===== config.mk =====
export PLATFORM = ihp-sg13g2
export DESIGN_NAME = hasti_poci_bridge_flat
export DESIGN_NICKNAME = d
export VERILOG_FILES = /design/src/rtl/pk_hasti.sv /design/src/rtl/pk_poci.sv /design/src/rtl/if_poci.sv /design/src/rtl/hasti_poci_bridge.sv /design/src/flat_wrapper.sv
export SDC_FILE = /design/constraint.sdc
export NUM_CORES = 1
export LEC_CHECK = 0
export BUFFER_PORTS_ARGS = -buffer_cell sg13g2_buf_4
export CAP_MARGIN = 15
export CORE_AREA = 18 18 112 115
export DETAILED_ROUTE_END_ITERATION = 8
export DIE_AREA = 0 0 130 133
export HOLD_SLACK_MARGIN = 0.1
export PLACE_DENSITY = 0.85
export REMOVE_ABC_BUFFERS = 1
export SLEW_MARGIN = 20
export SYNTH_ARGS = -nofsm -noshare
export SYNTH_HDL_FRONTEND = slang
export SYNTH_SLANG_ARGS = --single-unit

===== constraint.sdc =====
create_clock -name pclk -period 1.1 [get_ports pclk]
set_clock_uncertainty 0.15 [all_clocks]
set_input_delay 0.165 -clock pclk [delete_from_list [all_inputs] [get_ports pclk]]
set_output_delay 0.165 -clock pclk [all_outputs]
set_load 0.1 [all_outputs]

===== src/rtl/pk_hasti.sv =====
`default_nettype none
// ============================================================================
// Package  : pk_hasti
// Brief    : Shared HASTI bus encodings (transfer types, response codes) and
//            bus widths used by every HASTI-facing block.
// Revision : 1.0 - initial release
// ============================================================================
package pk_hasti;

    localparam int unsigned c_HADDR_W = 32;
    localparam int unsigned c_HDATA_W = 32;

    // htrans encodings
    localparam logic [1:0] c_HTRANS_IDLE   = 2'b00;
    localparam logic [1:0] c_HTRANS_BUSY   = 2'b01;
    localparam logic [1:0] c_HTRANS_NONSEQ = 2'b10;
    localparam logic [1:0] c_HTRANS_SEQ    = 2'b11;

    // hresp encodings
    localparam logic c_HRESP_OKAY  = 1'b0;
    localparam logic c_HRESP_ERROR = 1'b1;

endpackage
`default_nettype wire


===== src/rtl/pk_poci.sv =====
`default_nettype none
// ============================================================================
// Package  : pk_poci
// Brief    : POCI bus widths and the address map of the POCI segment that
//            sits behind the HASTI bridge.
// Revision : 1.0 - initial release
// ============================================================================
package pk_poci;

    localparam int unsigned c_PADDR_W = 32;
    localparam int unsigned c_PDATA_W = 32;

    // Address window decoded to the POCI segment.
    localparam logic [31:0] c_POCI_BASE = 32'h0000_0000;
    localparam logic [31:0] c_POCI_SIZE = 32'h0001_0000;

endpackage
`default_nettype wire


===== src/rtl/if_poci.sv =====
`default_nettype none
// ============================================================================
// Interface : if_poci
// Brief     : POCI bus bundle.
//             modport n : requester (drives psel/paddr/penable/pwrite/pwdata)
//             modport s : completer (drives prdata/pready/pslverr)
// Revision  : 1.0 - initial release
// ============================================================================
interface if_poci;
    import pk_poci::*;

    logic                 psel;
    logic [c_PADDR_W-1:0] paddr;
    logic                 penable;
    logic                 pwrite;
    logic [c_PDATA_W-1:0] pwdata;
    logic [c_PDATA_W-1:0] prdata;
    logic                 pready;
    logic                 pslverr;

    modport n (
        output psel, paddr, penable, pwrite, pwdata,
        input  prdata, pready, pslverr
    );

    modport s (
        input  psel, paddr, penable, pwrite, pwdata,
        output prdata, pready, pslverr
    );

endinterface
`default_nettype wire


===== src/rtl/hasti_poci_bridge.sv =====
`default_nettype none
// ============================================================================
// Module   : hasti_poci_bridge
// Brief    : Single-clock bridge from a HASTI completer port to a POCI
//            requester port. One POCI transfer (SETUP + ACCESS) per accepted
//            NONSEQ/SEQ address phase; IDLE/BUSY get a zero-wait OKAY.
// Ports    : pclk, presetn      - clock, asynchronous active-low reset
//            haddr..hwdata      - HASTI address/control/write data (inputs)
//            hrdata/hready/hresp- HASTI read data / ready / response
//            p                  - POCI requester (if_poci.n)
// Options  : HASTI_POCI_PSLVERR_EN - when defined, pslverr in the final
//            ACCESS cycle produces a two-cycle HASTI ERROR response.
// Revision : 1.0 - initial release
// ============================================================================
module hasti_poci_bridge
    import pk_hasti::*;
    import pk_poci::*;
(
    input  logic                 pclk,
    input  logic                 presetn,
    input  logic [c_HADDR_W-1:0] haddr,
    input  logic                 hwrite,
    input  logic [2:0]           hsize,
    input  logic [2:0]           hburst,
    input  logic                 hmastlock,
    input  logic [3:0]           hprot,
    input  logic [1:0]           htrans,
    input  logic [c_HDATA_W-1:0] hwdata,
    output logic [c_HDATA_W-1:0] hrdata,
    output logic                 hready,
    output logic                 hresp,
    if_poci.n                    p
);

    typedef logic [1:0] state_t;

    localparam state_t c_ST_IDLE   = 2'd0;
    localparam state_t c_ST_SETUP  = 2'd1;
    localparam state_t c_ST_ACCESS = 2'd2;
`ifdef HASTI_POCI_PSLVERR_EN
    localparam state_t c_ST_ERR    = 2'd3;
`endif

    state_t                 r_state;
    state_t                 w_state_d;
    logic [c_PADDR_W-1:0]   r_paddr;
    logic [c_PADDR_W-1:0]   w_paddr_d;
    logic                   r_pwrite;
    logic                   w_pwrite_d;
    logic                   w_htrans_act;
    logic                   w_addr_acc;
    logic                   w_psel;
    logic                   w_penable;
    logic                   w_unused;
`ifdef HASTI_POCI_PSLVERR_EN
    // Distinguishes the second ERR cycle (hready=1) from the first.
    logic                   r_err_last;
    logic                   w_err_last_d;
`endif

    assign w_htrans_act = (htrans == c_HTRANS_NONSEQ) || (htrans == c_HTRANS_SEQ);

    always_comb begin
        w_state_d  = r_state;
        w_paddr_d  = r_paddr;
        w_pwrite_d = r_pwrite;
        w_psel     = 1'b0;
        w_penable  = 1'b0;
        hready     = 1'b1;
        w_addr_acc = 1'b0;
`ifdef HASTI_POCI_PSLVERR_EN
        w_err_last_d = 1'b0;
`endif
        case (r_state)
            c_ST_IDLE: begin
                w_addr_acc = w_htrans_act;
            end
            c_ST_SETUP: begin
                w_psel    = 1'b1;
                hready    = 1'b0;
                w_state_d = c_ST_ACCESS;
            end
            c_ST_ACCESS: begin
                w_psel    = 1'b1;
                w_penable = 1'b1;
                hready    = p.pready;
`ifdef HASTI_POCI_PSLVERR_EN
                // Hold hready low so the master does not see an OKAY
                // completion before the ERROR response starts.
                if (p.pready && p.pslverr) begin
                    hready    = 1'b0;
                    w_state_d = c_ST_ERR;
                end else
`endif
                if (p.pready) begin
                    // Pipelined address phase may be taken in the last
                    // ACCESS cycle, giving a direct ACCESS -> SETUP hop.
                    w_addr_acc = w_htrans_act;
                    w_state_d  = c_ST_IDLE;
                end
            end
`ifdef HASTI_POCI_PSLVERR_EN
            c_ST_ERR: begin
                // Address phases seen in the second ERR cycle are dropped.
                hready       = r_err_last;
                w_err_last_d = ~r_err_last;
                if (r_err_last) begin
                    w_state_d = c_ST_IDLE;
                end
            end
`endif
            default: begin
                w_state_d = c_ST_IDLE;
            end
        endcase

        if (w_addr_acc) begin
            w_state_d  = c_ST_SETUP;
            w_paddr_d  = haddr;
            w_pwrite_d = hwrite;
        end
    end

    always_ff @(posedge pclk or negedge presetn) begin
        if (!presetn) begin
            r_state    <= c_ST_IDLE;
            r_paddr    <= '0;
            r_pwrite   <= 1'b0;
`ifdef HASTI_POCI_PSLVERR_EN
            r_err_last <= 1'b0;
`endif
        end else begin
            r_state    <= w_state_d;
            r_paddr    <= w_paddr_d;
            r_pwrite   <= w_pwrite_d;
`ifdef HASTI_POCI_PSLVERR_EN
            r_err_last <= w_err_last_d;
`endif
        end
    end

    assign p.psel    = w_psel;
    assign p.penable = w_penable;
    assign p.paddr   = r_paddr;
    assign p.pwrite  = r_pwrite;
    // Master holds hwdata stable while hready is low.
    assign p.pwdata  = hwdata;
    assign hrdata    = p.prdata;

`ifdef HASTI_POCI_PSLVERR_EN
    assign hresp    = (r_state == c_ST_ERR) ? c_HRESP_ERROR : c_HRESP_OKAY;
    assign w_unused = ^{hsize, hburst, hmastlock, hprot};
`else
    assign hresp    = c_HRESP_OKAY;
    assign w_unused = ^{hsize, hburst, hmastlock, hprot, p.pslverr};
`endif

endmodule
`default_nettype wire


===== src/flat_wrapper.sv =====
// flat-port wrapper written by rule: the top's interface ports become plain ports
module hasti_poci_bridge_flat import pk_hasti::*; import pk_poci::*;
  (pclk, presetn, haddr, hwrite, hsize, hburst, hmastlock, hprot, htrans, hwdata, hrdata, hready, hresp, p_psel, p_paddr, p_penable, p_pwrite, p_pwdata, p_prdata, p_pready, p_pslverr);
  if_poci p_i ();
  input  logic pclk;
  input  logic presetn;
  input  logic [c_HADDR_W-1:0] haddr;
  input  logic hwrite;
  input  logic [2:0] hsize;
  input  logic [2:0] hburst;
  input  logic hmastlock;
  input  logic [3:0] hprot;
  input  logic [1:0] htrans;
  input  logic [c_HDATA_W-1:0] hwdata;
  output logic [c_HDATA_W-1:0] hrdata;
  output logic hready;
  output logic hresp;
  output wire logic [$bits(p_i.psel)-1:0] p_psel;
  output wire logic [$bits(p_i.paddr)-1:0] p_paddr;
  output wire logic [$bits(p_i.penable)-1:0] p_penable;
  output wire logic [$bits(p_i.pwrite)-1:0] p_pwrite;
  output wire logic [$bits(p_i.pwdata)-1:0] p_pwdata;
  input wire logic [$bits(p_i.prdata)-1:0] p_prdata;
  input wire logic [$bits(p_i.pready)-1:0] p_pready;
  input wire logic [$bits(p_i.pslverr)-1:0] p_pslverr;
  assign p_psel = p_i.psel;
  assign p_paddr = p_i.paddr;
  assign p_penable = p_i.penable;
  assign p_pwrite = p_i.pwrite;
  assign p_pwdata = p_i.pwdata;
  assign p_i.prdata = p_prdata;
  assign p_i.pready = p_pready;
  assign p_i.pslverr = p_pslverr;
  hasti_poci_bridge u_core (.pclk(pclk), .presetn(presetn), .haddr(haddr), .hwrite(hwrite), .hsize(hsize), .hburst(hburst), .hmastlock(hmastlock), .hprot(hprot), .htrans(htrans), .hwdata(hwdata), .hrdata(hrdata), .hready(hready), .hresp(hresp), .p(p_i));
endmodule

## Word-level counts from Yosys, hierarchy flattened

Index checks and enable logic that the tools add are counted.
W data, S select, Z words.

| word-level totals | value |
|---|---|
| flip-flop bits (word level) | 35 |
| bits in latches | 0 |
| bits in writable memories | 0 |
| bits in read-only memories | 0 |
| memories kept | 0 |

| operators by class | value |
|---|---|
| $add $sub $neg | 0 |
| $mul | 0 |
| div/mod/pow operators | 0 |
| $lt $le $gt $ge | 0 |
| equal/unequal tests | 6 |
| shifts and indexed selects | 0 |
| mux-type cells | 8 |
| bitwise operators | 0 |
| reduce and logical (&&, ||, !) cells | 4 |

Operators by type and width:

| cell | count |
|---|---|
| $eq A2 B2 Y1 const B | 3 |
| $pmux W2 S3 | 1 |
| $mux W2 | 2 |
| $pmux W1 S2 | 2 |
| $mux W1 | 3 |
| $ne A3 B2 Y1 const B | 1 |
| $eq A2 B1 Y1 const B | 1 |
| $logic_not A2 Y1 | 1 |
| $ne A2 B1 Y1 const B | 1 |
| $reduce_and A2 Y1 | 1 |
| $reduce_or A2 Y1 | 1 |
| $logic_or A1 B1 Y1 | 1 |

## Logic depth before layout (Yosys ltp)

Gate-level depths: netlist of run 1.

| logic depth | value |
|---|---|
| depth in word-level cells | 6 |
| depth in mapped cells | 5 |

## Worst setup path before layout of run 1

OpenSTA, ideal clock, no wires.

| timing | value |
|---|---|
| path type | register to output |
| start point | register u_core.r_state[1] |
| end point | output p_psel |
| arrival | 1.331 ns |
| required time | 0.785 ns |
| setup slack | -0.546 ns |
| stages on the path, launching flop included | 3 |
| path buffers | 0 |
| cell sequence | dfrbpq_1 -> nor2b_1 -> nand2b_1 |

| on the way | value |
|---|---|
| cells in the longest elaborated chain, start to end | 3 |
| elaborated cells between the ends (all ways) | 4 |

Ends and longest elaborated chain:

| element | line | source |
|---|---|---|
| from (decl) | hasti_poci_bridge.sv:44 | `state_t r_state;` |
| from (signal assigned) | hasti_poci_bridge.sv:126 | `r_state <= c_ST_IDLE;` |
| from (signal assigned) | hasti_poci_bridge.sv:133 | `r_state <= w_state_d;` |
| $eq A2 B1 Y1 / $eq A2 B2 Y1 (equally long branches) | hasti_poci_bridge.sv:74 | `case (r_state)` |
| $reduce_or A2 Y1 (no source line) * | n/a |  |
| $mux W1 * | hasti_poci_bridge.sv:74 |  |
| to (decl) | flat_wrapper.sv:18 | `output wire logic [$bits(p_i.psel)-1:0] p_psel;` |

Mark *: on every way between the ends. The rest lies on a longest branch, timed or not.

## Worst setup path in the final report of run 1

| timing | value |
|---|---|
| start point | register u_core.r_state[1] |
| end point | output hready |

| on the way | value |
|---|---|
| cells in the longest elaborated chain, start to end | 2 |
| elaborated cells between the ends (all ways) | 3 |

Ends and longest elaborated chain:

| element | line | source |
|---|---|---|
| $eq A2 B2 Y1 / $eq A2 B1 Y1 (equally long branches) | hasti_poci_bridge.sv:74 |  |
| $pmux W1 S2 * | hasti_poci_bridge.sv:74 |  |
| to (decl) | flat_wrapper.sv:16 | `output logic hready;` |

Marks and branches as above.

==> impl_metrics.sql, run 1 <==
INSERT INTO impl_metrics (metric_group, metric, value, unit) VALUES
('floorplan', 'die-area', '17300', 'sq um'),
('timing', 'hold_ws', '153', 'ps'),
('min_path', 'holdCritPathClass', 'primary input to flip-flop', ''),
('pwr', 'power_density', '1120', 'nW/um^2'),
('grt', 'first_global_vias', '1394', ''),
('timing', 'fin_crit', '1130', 'ps'),
('clocking', 'clock_tree.htree_level_count', '3', ''),
('grt', 'grt_max_degree', '9', ''),
('synth', 'synth.yosys.warnings', '1', ''),
('final_layout', 'num_antenna_cells', '0', ''),
('worst_setup_path', 'cp-start-kind', 'flip-flop', ''),
('timing', 'fin_tns_setup', '-28.4', 'ps'),
('detailed_routing', 'route.detailed.wl_per_inst', '52.9', 'microns'),
('synth', 'synthesis.instances', '146', ''),
('timing', 'tightest_slew', '143', 'ps'),
('clocking', 'clk_transition_reported_paths', '40', 'ps'),
('pwr', 'total_power', '4.94', 'mW'),
('worst_setup_path', 'timing.critical_path.slowest_stage_cell', 'sg13g2_dfrbpq_2', ''),
('worst_setup_path', 'critical_path.max_stage_delay', '190', 'ps'),
('synth', 'netlist.top_cell.by_area', 'sg13g2_dfrbpq_1', ''),
('grt', 'grt_first_pass_wirelength', '14500', 'microns'),
('detailed_routing', 'drtPass1Iterations', '4', ''),
('pwr', 'power.leakage', '329', 'nW'),
('worst_setup_path', 'crit_chain', 'nand2b_2, o21ai_1, inv_1, buf_8', ''),
('timing', 'number_of_max_fanout_violations_in_the_final_report', '0', ''),
('min_path', 'whs_path_depth', '4', ''),
('clocking', 'worst_skew_pair.late_latency', '220', 'ps'),
('grt', 'gr-usage-all-layers', '0.0887', ''),
('min_path', 'min_delay_worst_endpoint', 'u_core.r_state[1]', ''),
('timing', 'min_period_over_period', '1.03', ''),
('synth', 'syn-cell-area', '3060', 'sq um'),
('placement', 'gp_routability_congestion', '0.542', ''),
('synth', 'synth.ff_latch_count', '35', ''),
('synth', 'synth.lib_cells_used.distinct', '13', ''),
('floorplan', 'tap-cell-count', '0', ''),
('worst_setup_path', 'worst_setup_path_end_kind', 'output pin', ''),
('worst_setup_path', 'r2r_cells', '5', ''),
('detailed_routing', 'drtAntennaViolNets', '0', ''),
('run_status', 'outcome', 'finished, violations left', ''),
('timing', 'slew-limit-headroom', '0.943', ''),
('final_layout', 'net_total_in_the_final_layout', '320', ''),
('detailed_routing', 'route.final.wire_length', '11100', 'microns'),
('final_layout', 'area.growth.synth_to_final', '44.8', '%'),
('worst_setup_path', 'worst-r2r-setup-slack', '120', 'ps'),
('grt', 'number_of_antenna_violations_at_the_first_check_in_global_routing', '0', ''),
('timing', 'final_max_slew_viol_count', '0', ''),
('timing', 'rsz0062_at_grt', 'yes', ''),
('floorplan', 'fp.coreArea', '8850', 'sq um'),
('worst_setup_path', 'timing.critical_path.arrival', '810', 'ps'),
('synth', 'yosys-top-cells-area', 'sg13g2_dfrbpq_1 56%, sg13g2_mux2_1 17%, sg13g2_buf_1 15%', ''),
('final_layout', 'layout-drive-gt1-share', '0.478', ''),
('worst_setup_path', 'regToRegStartpoint', 'u_core.r_state[0]', ''),
('floorplan', 'rows', '25', ''),
('placement', 'io_buffers', '72', ''),
('worst_setup_path', 'worst-setup-path-type', 'flip-flop to output pin', ''),
('timing', 'finalHoldViolations', '0', ''),
('min_path', 'hp-start', 'p_pready', ''),
('detailed_routing', 'dr_iter_0_viols', '60', ''),
('detailed_routing', 'via_count', '1210', ''),
('clocking', 'buffers_from_clock_root_to_sink_at_most', '2', ''),
('worst_setup_path', 'cp_data_required_time', '780', 'ps'),
('clocking', 'tritoncts.num_buffers', '9', ''),
('timing', 'achievable-frequency', '886', 'MHz'),
('grt', 'grt-ovfl-total', '0', ''),
('clocking', 'cts.sinks', '35', ''),
('synth', 'avgSynthCellArea', '21.0', 'sq um'),
('worst_setup_path', 'timing.critical_path.fanout_max', '3', ''),
('run_status', 'violations', 'setup timing', ''),
('worst_setup_path', 'end_of_the_worst_register_to_register_path', 'u_core.p.paddr[13]', ''),
('flow_run', 'maxCapViolCount', '0', ''),
('synth', 'synth.top_cell.area_share', '0.560', ''),
('pwr', 'vdd_ir_drop_max', '5290', 'uV'),
('timing', 'layout_setup_ws', '-28.4', 'ps'),
('detailed_routing', 'post_drt_via_cell_ratio', '5.79', ''),
('timing', 'final_setup_viols', '1', ''),
('detailed_routing', 'drcViolationCount', '0', ''),
('floorplan', 'fp.dieW', '130', 'microns'),
('floorplan', 'start_util', '0.346', ''),
('synth', 'yosysSeqAreaShare', '0.560', ''),
('clocking', 'clock-root-buffer', 'sg13g2_buf_4', ''),
('floorplan', 'fp.dieH', '133', 'microns'),
('floorplan', 'io_pins', '215', ''),
('placement', 'hpwlAfterDp', '9060', 'microns'),
('clocking', 'tritoncts', 'done', '');
[cell usage after synthesis]
cell             count
sg13g2_inv_1         1
sg13g2_o21ai_1       1
sg13g2_nor2b_2       1
sg13g2_and2_2        1
sg13g2_dfrbpq_1     35
sg13g2_nand2b_1      2
sg13g2_nor2b_1       1
sg13g2_mux2_2        4
sg13g2_mux2_1       29
sg13g2_tielo         1
sg13g2_buf_16        4
sg13g2_nand2b_2      1
sg13g2_buf_1        65
[critical path, delay by kind of cell (launching register included)]
family | cells | cell delay (ps)
buffers and inverters | 2 | 200
AOI/OAI and AO/OA | 1 | 150
and+or+nand+nor | 1 | 50
DFF | 1 | 190
[logic make-up (layout without fill, tap and decap cells)]
family                 count (synthesis)  count (layout)  share of synthesized area
DFF                                   35              35                      0.560
AOI/OAI and AO/OA                      1               1                    0.00296
muxes                                 33              33                      0.198
and+or+nand+nor                        6               6                     0.0213
other                                  1               1                    0.00237
buffers and inverters                 70             133                      0.215
[sequential cells by signal, indices dropped and copies added, names as in the netlist]
signal and cells:
u_core.p.paddr 32, u_core.r_state 2, u_core.p.pwrite 1
[how the worst max path moves through the flow]
stage / startpoint / to / cells past startpoint
final: u_core.r_state[1] / hready / 4
after global placement: htrans[1] / u_core.p.paddr[11] / 6
after detailed placement: htrans[1] / u_core.p.paddr[1] / 6
after global routing: u_core.r_state[1] / hready / 4
after floorplan: u_core.r_state[1] / p_psel / 2
after CTS: u_core.r_state[1] / hready / 4
[placed cells by master (no fill, tap or decap), types with 2 or more instances in the layout]
cell,n
sg13g2_buf_1,2
sg13g2_buf_2,2
sg13g2_buf_4,79
sg13g2_buf_8,9
sg13g2_dfrbpq_1,33
sg13g2_dfrbpq_2,2
sg13g2_dlygate4sd3_1,34
sg13g2_inv_1,6
sg13g2_mux2_1,29
sg13g2_mux2_2,4
sg13g2_nand2b_1,2
[area by class of cell]
class	count	area, sq um
inverter	1	5.44
clock buffer	9	131
fill	469	4410
timing repair buffer	118	1860
tie	1	7.26
sequential	35	1720
multi-input combinational	40	680
clock inverter	5	27.2
[per-layer routing]
layer	wire, microns	part of all wire	GRT usage
Metal5	815	0.074	0.0229
Metal4	67	0.0061	0.00111
Metal3	6000	0.54	0.171
Metal2	4170	0.38	0.152
[through the flow]
stage	worst slack (ps)	std cells	area (sq um)	util
after floorplan	-546	77	2410	-
after global placement	38.2	160	3690	0.417
after detailed placement	34.8	160	3690	0.417
after CTS	-6.28	209	4440	0.502
after global routing	-92.2	209	4430	0.501
final	-28.4	209	4430	0.501
[power by group]
part	total, mW	internal (mW)	switching, mW
Clock	0.622	0.313	0.309
Sequential	2.22	2.11	0.117
Combinational	2.10	0.730	1.37
[timing repair]
item / in CTS / in global routing
hold buffers: 35 / 0
endpoints found under the hold margin: 45 / 0
pin swaps: 0 / 1
cloned: 0 / 0
setup endpoints to repair: 2 / 4
setup buffers: 0 / 1
resized for setup: 3 / 1
Power figures use the tool's default switching activity.
==> run 2: changes to the inputs <==
- SKIP_CTS_REPAIR_TIMING: unset -> 1
==> impl_metrics.sql, run 2 (synthesized netlist as in run 1, its figures left out) <==
INSERT INTO impl_metrics (metric_group, metric, value, unit) VALUES
('timing', 'finalHoldViolations', '0', ''),
('floorplan', 'rows', '25', ''),
('placement', 'hpwlAfterDp', '9060', 'microns'),
('pwr', 'vdd_ir_drop_max', '5290', 'uV'),
('timing', 'rsz0062_at_grt', 'yes', ''),
('floorplan', 'tap-cell-count', '0', ''),
('pwr', 'intPower', '3.15', 'mW'),
('final_layout', 'num_antenna_cells', '0', ''),
('clocking', 'cts.sinks', '35', ''),
('run_status', 'outcome', 'finished, violations left', ''),
('final_layout', 'final_cell_count_no_fill', '209', ''),
('placement', 'io_buffers', '72', ''),
('detailed_routing', 'drcViolationCount', '0', ''),
('placement', 'gp_routability_congestion', '0.542', ''),
('grt', 'first_global_vias', '1226', ''),
('detailed_routing', 'wirelength_metal2', '4270', 'microns'),
('clocking', 'tritoncts', 'done', ''),
('timing', 'hold_ws', '124', 'ps'),
('final_layout', 'layout-drive-gt1-share', '0.478', ''),
('timing', 'tightest_slew', '129', 'ps'),
('pwr', 'power_density', '1120', 'nW/um^2'),
('placement', 'place.detailed.instances', '160', ''),
('clocking', 'clk_transition_reported_paths', '40', 'ps'),
('timing', 'layout_setup_ws', '-0.215', 'ps'),
('min_path', 'whs_path_depth', '4', ''),
('detailed_routing', 'route.final.wire_length', '11100', 'microns'),
('timing', 'slew-limit-headroom', '0.949', ''),
('worst_setup_path', 'cp_data_required_time', '780', 'ps'),
('detailed_routing', 'post_drt_via_cell_ratio', '5.68', ''),
('floorplan', 'io_pins', '215', ''),
('clocking', 'clock_tree.htree_level_count', '3', ''),
('worst_setup_path', 'timing.critical_path.arrival', '790', 'ps'),
('flow_run', 'maxCapViolCount', '0', ''),
('clocking', 'tritoncts.num_buffers', '9', ''),
('detailed_routing', 'dr_wl_metal3', '6200', 'microns'),
('detailed_routing', 'route.detailed.wl_per_inst', '53.3', 'microns'),
('floorplan', 'fp.dieH', '133', 'microns'),
('pwr', 'switching_share', '0.363', ''),
('timing', 'fin_crit', '1100', 'ps'),
('grt', 'gr-usage-all-layers', '0.0839', ''),
('run_status', 'violations', 'setup timing', ''),
('timing', 'final_setup_viols', '1', ''),
('final_layout', 'mostFrequentLayoutCell', 'sg13g2_buf_4', ''),
('floorplan', 'start_util', '0.346', ''),
('clocking', 'worst_skew_pair.late_latency', '220', 'ps'),
('detailed_routing', 'via_count', '1187', ''),
('grt', 'number_of_antenna_violations_at_the_first_check_in_global_routing', '0', ''),
('pwr', 'pwr-share-seq', '0.450', ''),
('detailed_routing', 'drtAntennaViolNets', '0', ''),
('worst_setup_path', 'worst-setup-path-type', 'flip-flop to output pin', ''),
('detailed_routing', 'drtPass1Iterations', '4', ''),
('worst_setup_path', 'cp-start-kind', 'flip-flop', ''),
('floorplan', 'fp.dieW', '130', 'microns'),
('timing', 'final_max_slew_viol_count', '0', ''),
('worst_setup_path', 'timing.critical_path.fanout_max', '3', ''),
('clocking', 'clock-root-buffer', 'sg13g2_buf_4', ''),
('grt', 'grt_max_degree', '9', ''),
('pwr', 'net_switching_power_of_the_design', '1.79', 'mW'),
('final_layout', 'mostFrequentLayoutCells', '79 x sg13g2_buf_4, 34 x sg13g2_dlygate4sd3_1, 33 x sg13g2_dfrbpq_1', ''),
('clocking', 'buffers_from_clock_root_to_sink_at_most', '2', ''),
('final_layout', 'net_total_in_the_final_layout', '320', ''),
('detailed_routing', 'dr_iter_0_viols', '62', ''),
('min_path', 'holdCritPathClass', 'primary input to flip-flop', ''),
('detailed_routing', 'routed-wl-metal4', '39', 'microns'),
('grt', 'grt-ovfl-total', '0', ''),
('worst_setup_path', 'worst_setup_path_end_kind', 'output pin', ''),
('floorplan', 'fp.coreArea', '8850', 'sq um'),
('grt', 'grt_first_pass_wirelength', '13700', 'microns'),
('timing', 'achievable-frequency', '909', 'MHz'),
('timing', 'min_period_over_period', '1.00', ''),
('pwr', 'power.leakage', '329', 'nW'),
('timing', 'fin_tns_setup', '-0.215', 'ps'),
('pwr', 'comb_power_frac', '0.424', ''),
('floorplan', 'die-area', '17300', 'sq um'),
('pwr', 'share_clk_of_total_power', '0.126', ''),
('final_layout', 'flip_flop_count_of_the_largest_register_after_layout', '32', ''),
('worst_setup_path', 'r2r_cells', '5', ''),
('timing', 'number_of_max_fanout_violations_in_the_final_report', '0', ''),
('final_layout', 'area.growth.synth_to_final', '44.8', '%');
==> run 2: cell counts in the layout (fill, tap and decap cells not counted) <==
Identical to the previous run, type by type.
==> run 2: worst max-delay path, stage by stage, from the launching register on <==
cell and delay (ps):
sg13g2_dfrbpq_2 200, sg13g2_nand2b_2 60, sg13g2_o21ai_1 120, sg13g2_inv_1 70
sg13g2_buf_8 110
==> run 2: cell type report <==
cell class | instances | area (sq um)
Tie cell | 1 | 7.26
Timing Repair Buffer | 118 | 1860
Inverter | 1 | 5.44
Clock inverter | 5 | 27.2
Multi-Input combinational cell | 40 | 680
Sequential cell | 35 | 1720
Fill cell | 470 | 4410
Clock buffer | 9 | 131
==> run 2: power groups by stage <==
stage	clock network (mW)	registers, mW	logic [mW]
6_report	0.622	2.22	2.10
2_1_floorplan	0	3.24	0.347
3_3_place_gp	0	2.23	1.99
4_1_cts	0.639	2.22	2.01
3_5_place_dp	0	2.24	2.01
5_1_grt	0.698	2.25	2.16
==> run 2: path summary, 6_finish.rpt <==
kind                                    startpoint                  to  slack (ps)
max in group asynchronous                  presetn  u_core.p.paddr[18]         120
min in group asynchronous                  presetn  u_core.p.paddr[15]         370
worst min-delay path                      p_pready   u_core.r_state[1]         120
worst max-delay path             u_core.r_state[1]              hready        -0.2
worst min register to register  u_core.p.paddr[16]  u_core.p.paddr[16]         170
worst max register to register   u_core.r_state[0]  u_core.p.paddr[13]         120
==> run 2: metal layers <==
metal,track usage,vias up,share of wire
Metal1,-,565,-
Metal2,0.131,578,0.38
Metal3,0.176,24,0.56
Metal4,0,20,0.0035
Metal5,0.0174,-,0.056
==> run 2: through the flow <==
step	setup WS, ps	total power [mW]	instance area, sq um	util
3_3_place_gp	38.2	4.22	3690	0.417
5_1_grt	-69.5	5.11	4430	0.501
4_1_cts	-39.9	4.87	3850	0.435
6_report	-0.215	4.94	4430	0.501
3_5_place_dp	34.8	4.24	3690	0.417
2_1_floorplan	-546	3.58	2410	-
==> run 3: changes to the inputs <==
- ABC_AREA: unset -> 1
- CORE_AREA: 18 18 112 115 -> 18 18 114 117
- CTS_CLUSTER_DIAMETER: unset -> 30
- DIE_AREA: 0 0 130 133 -> 0 0 132 135
- PLACE_DENSITY: 0.85 -> 0.86
- clock period: 1.1 -> 1.23 ns (I/O delays scaled with it)
==> impl_metrics.sql, run 3 <==
INSERT INTO impl_metrics (metric_group, metric, value, unit) VALUES
('pwr', 'comb_power_frac', '0.505', ''),
('final_layout', 'ff_latch_area', '1720', 'sq um'),
('min_path', 'holdCritPathClass', 'flip-flop to flip-flop', ''),
('synth', 'synth.ff_latch_count', '35', ''),
('detailed_routing', 'post_drt_via_cell_ratio', '5.40', ''),
('clocking', 'clock_tree.htree_level_count', '3', ''),
('synth', 'syn-cell-area', '3400', 'sq um'),
('placement', 'io_buffers', '72', ''),
('placement', 'place.detailed.instances', '244', ''),
('synth', 'synth.yosys.warnings', '1', ''),
('synth', 'synthFlopType', 'sg13g2_dfrbpq_1', ''),
('floorplan', 'fp.dieW', '132', 'microns'),
('run_status', 'outcome', 'completed', ''),
('floorplan', 'io_pins', '215', ''),
('placement', 'hpwlAfterDp', '9760', 'microns'),
('detailed_routing', 'via_count', '1588', ''),
('clocking', 'clock-root-buffer', 'sg13g2_buf_4', ''),
('final_layout', 'net_total_in_the_final_layout', '405', ''),
('worst_setup_path', 'timing.critical_path.arrival', '860', 'ps'),
('timing', 'min_period_over_period', '0.975', ''),
('final_layout', 'area.growth.synth_to_final', '41.3', '%'),
('detailed_routing', 'routed-wl-metal4', '138', 'microns'),
('pwr', 'power_density', '1200', 'nW/um^2'),
('timing', 'finalHoldViolations', '0', ''),
('pwr', 'intPower', '3.22', 'mW'),
('placement', 'gp_routability_congestion', '0.517', ''),
('timing', 'achievable-frequency', '834', 'MHz'),
('final_layout', 'final_util', '0.532', ''),
('final_layout', 'layout-drive-gt1-share', '0.510', ''),
('floorplan', 'fp.coreArea', '9030', 'sq um'),
('detailed_routing', 'dr_iter_0_viols', '51', ''),
('clocking', 'worst_skew_pair.late_latency', '220', 'ps'),
('detailed_routing', 'drtPass1Iterations', '4', ''),
('detailed_routing', 'drcViolationCount', '0', ''),
('synth', 'synth.lib_cells_used.distinct', '13', ''),
('pwr', 'pwr-share-seq', '0.401', ''),
('pwr', 'net_switching_power_of_the_design', '2.53', 'mW'),
('grt', 'grt_first_pass_wirelength', '14700', 'microns'),
('floorplan', 'start_util', '0.377', ''),
('floorplan', 'fp.dieH', '135', 'microns'),
('clocking', 'clk_transition_reported_paths', '40', 'ps'),
('synth', 'yosys-top-cells-area', 'sg13g2_dfrbpq_1 50%, sg13g2_nand2_2 19%, sg13g2_buf_1 15%', ''),
('timing', 'final_max_slew_viol_count', '0', ''),
('placement', 'placement.cell_area', '4040', 'sq um'),
('final_layout', 'filler_cell_count', '526', ''),
('synth', 'avgSynthCellArea', '15.4', 'sq um'),
('synth', 'synthesis.instances', '221', ''),
('final_layout', 'final_cell_count_no_fill', '294', ''),
('worst_setup_path', 'worst_setup_path_end_kind', 'output pin', ''),
('clocking', 'cts.sinks', '35', ''),
('worst_setup_path', 'cp-start-kind', 'primary input', ''),
('timing', 'number_of_max_fanout_violations_in_the_final_report', '0', ''),
('grt', 'grt-ovfl-total', '0', ''),
('floorplan', 'rows', '25', ''),
('detailed_routing', 'dr_wl_metal3', '5800', 'microns'),
('detailed_routing', 'drtAntennaViolNets', '0', ''),
('final_layout', 'num_antenna_cells', '0', ''),
('grt', 'gr-usage-all-layers', '0.0867', ''),
('grt', 'first_global_vias', '1598', ''),
('final_layout', 'mostFrequentLayoutCells', '80 x sg13g2_buf_4, 61 x sg13g2_nand2_2, 36 x sg13g2_dlygate4sd3_1', ''),
('detailed_routing', 'wirelength_metal2', '4730', 'microns'),
('synth', 'synthMostInstantiatedCell', 'sg13g2_buf_1', ''),
('detailed_routing', 'route.final.wire_length', '11600', 'microns'),
('pwr', 'share_clk_of_total_power', '0.094', ''),
('worst_setup_path', 'worst-setup-path-type', 'primary input to output pin', ''),
('worst_setup_path', 'timing.critical_path.fanout_max', '2', ''),
('timing', 'slew-limit-headroom', '0.901', ''),
('final_layout', 'mostFrequentLayoutCell', 'sg13g2_buf_4', ''),
('timing', 'fin_crit', '1200', 'ps'),
('final_layout', 'fin_area', '4800', 'sq um'),
('pwr', 'power.leakage', '306', 'nW'),
('clocking', 'tritoncts', 'done', ''),
('pwr', 'vdd_ir_drop_max', '8150', 'uV'),
('timing', 'final_setup_viols', '0', ''),
('clocking', 'tritoncts.num_buffers', '9', ''),
('synth', 'synth.top_cell.area_share', '0.504', ''),
('floorplan', 'die-area', '17800', 'sq um'),
('pwr', 'switching_share', '0.440', ''),
('grt', 'grt_max_degree', '9', ''),
('synth', 'yosysSeqAreaShare', '0.504', ''),
('synth', 'synth_top_cells_by_count', '68 x sg13g2_buf_1, 60 x sg13g2_nand2_2, 35 x sg13g2_dfrbpq_1', ''),
('final_layout', 'multiInputGateArea', '1060', 'sq um'),
('timing', 'tightest_slew', '249', 'ps'),
('floorplan', 'tap-cell-count', '0', ''),
('final_layout', 'flip_flop_count_of_the_largest_register_after_layout', '32', ''),
('grt', 'number_of_antenna_violations_at_the_first_check_in_global_routing', '0', ''),
('worst_setup_path', 'cp_data_required_time', '900', 'ps'),
('clocking', 'buffers_from_clock_root_to_sink_at_most', '2', ''),
('detailed_routing', 'route.detailed.wl_per_inst', '39.6', 'microns'),
('flow_run', 'maxCapViolCount', '0', ''),
('synth', 'netlist.top_cell.by_area', 'sg13g2_dfrbpq_1', '');
## run 3: cell types whose count changed in the layout (fill, tap and decap cells not counted), sizes merged, moves of 3 or more
cell    change
nand2      +70
mux2       -33
nand3      +33
buf        +13
inv         +4
nand2b      -3
## run 3: final timing paths
kind	endpoint	depth (start not counted)	slack, ps	startpoint
min in group asynchronous	u_core.r_state[1]	2	390	presetn
max in group asynchronous	u_core.p.paddr[4]	3	220	presetn
hold / removal	u_core.p.paddr[16]	2	140	u_core.p.paddr[16]
hold reg to reg	u_core.p.paddr[16]	2	140	u_core.p.paddr[16]
setup reg to reg	u_core.r_state[0]	4	120	u_core.r_state[0]
setup / recovery	hready	5	30	p_pready
## run 3: final cells by class
type                            count  area share
Multi-Input combinational cell    106       0.221
Timing Repair Buffer              133       0.381
Clock inverter                      5     0.00566
Inverter                            5     0.00604
Tie cell                            1     0.00151
Clock buffer                        9      0.0272
Sequential cell                    35       0.358
## run 3: kinds of logic (layout without fill, tap and decap cells)
group / count (synthesis) / count (layout) / synth area share
DFF: 35 / 35 / 0.504
and+or+nand+nor: 105 / 105 / 0.307
xor gates and xnor gates: 1 / 1 / 0.00427
other: 1 / 1 / 0.00213
buffers and inverters: 79 / 152 / 0.182
## run 3: power by group through the flow
stage | clock (mW) | combinational (mW) | sequential [mW]
6_report | 0.540 | 2.90 | 2.30
4_1_cts | 0.572 | 2.83 | 2.30
2_1_floorplan | 0 | 0.651 | 3.63
3_5_place_dp | 0 | 2.83 | 2.31
3_3_place_gp | 0 | 2.79 | 2.30
5_1_grt | 0.615 | 3.03 | 2.33
## run 3: layer usage
metal,track usage,part of all wire
Metal2,0.160,0.41
Metal3,0.155,0.50
Metal4,0,0.012
Metal5,0.0269,0.084
## run 3: critical path, cell delays in order
cell	delay [ps]
sg13g2_buf_4	60
sg13g2_dlygate4sd3_1	370
sg13g2_nand2_1	50
sg13g2_nand2_2	70
sg13g2_buf_8	120
## run 3: stage by stage
step / total power [mW] / setup slack, ps / hold WS [ps] / TNS, ps
after global placement: 5.09 / 130 / 130 / 0
after global routing: 5.98 / -8.02 / 156 / -8.02
after detailed placement: 5.14 / 103 / 132 / 0
after CTS: 5.70 / -26.0 / -33.5 / -26.0
after floorplan: 4.28 / -866 / 132 / -12400
final: 5.75 / 30.7 / 142 / 0
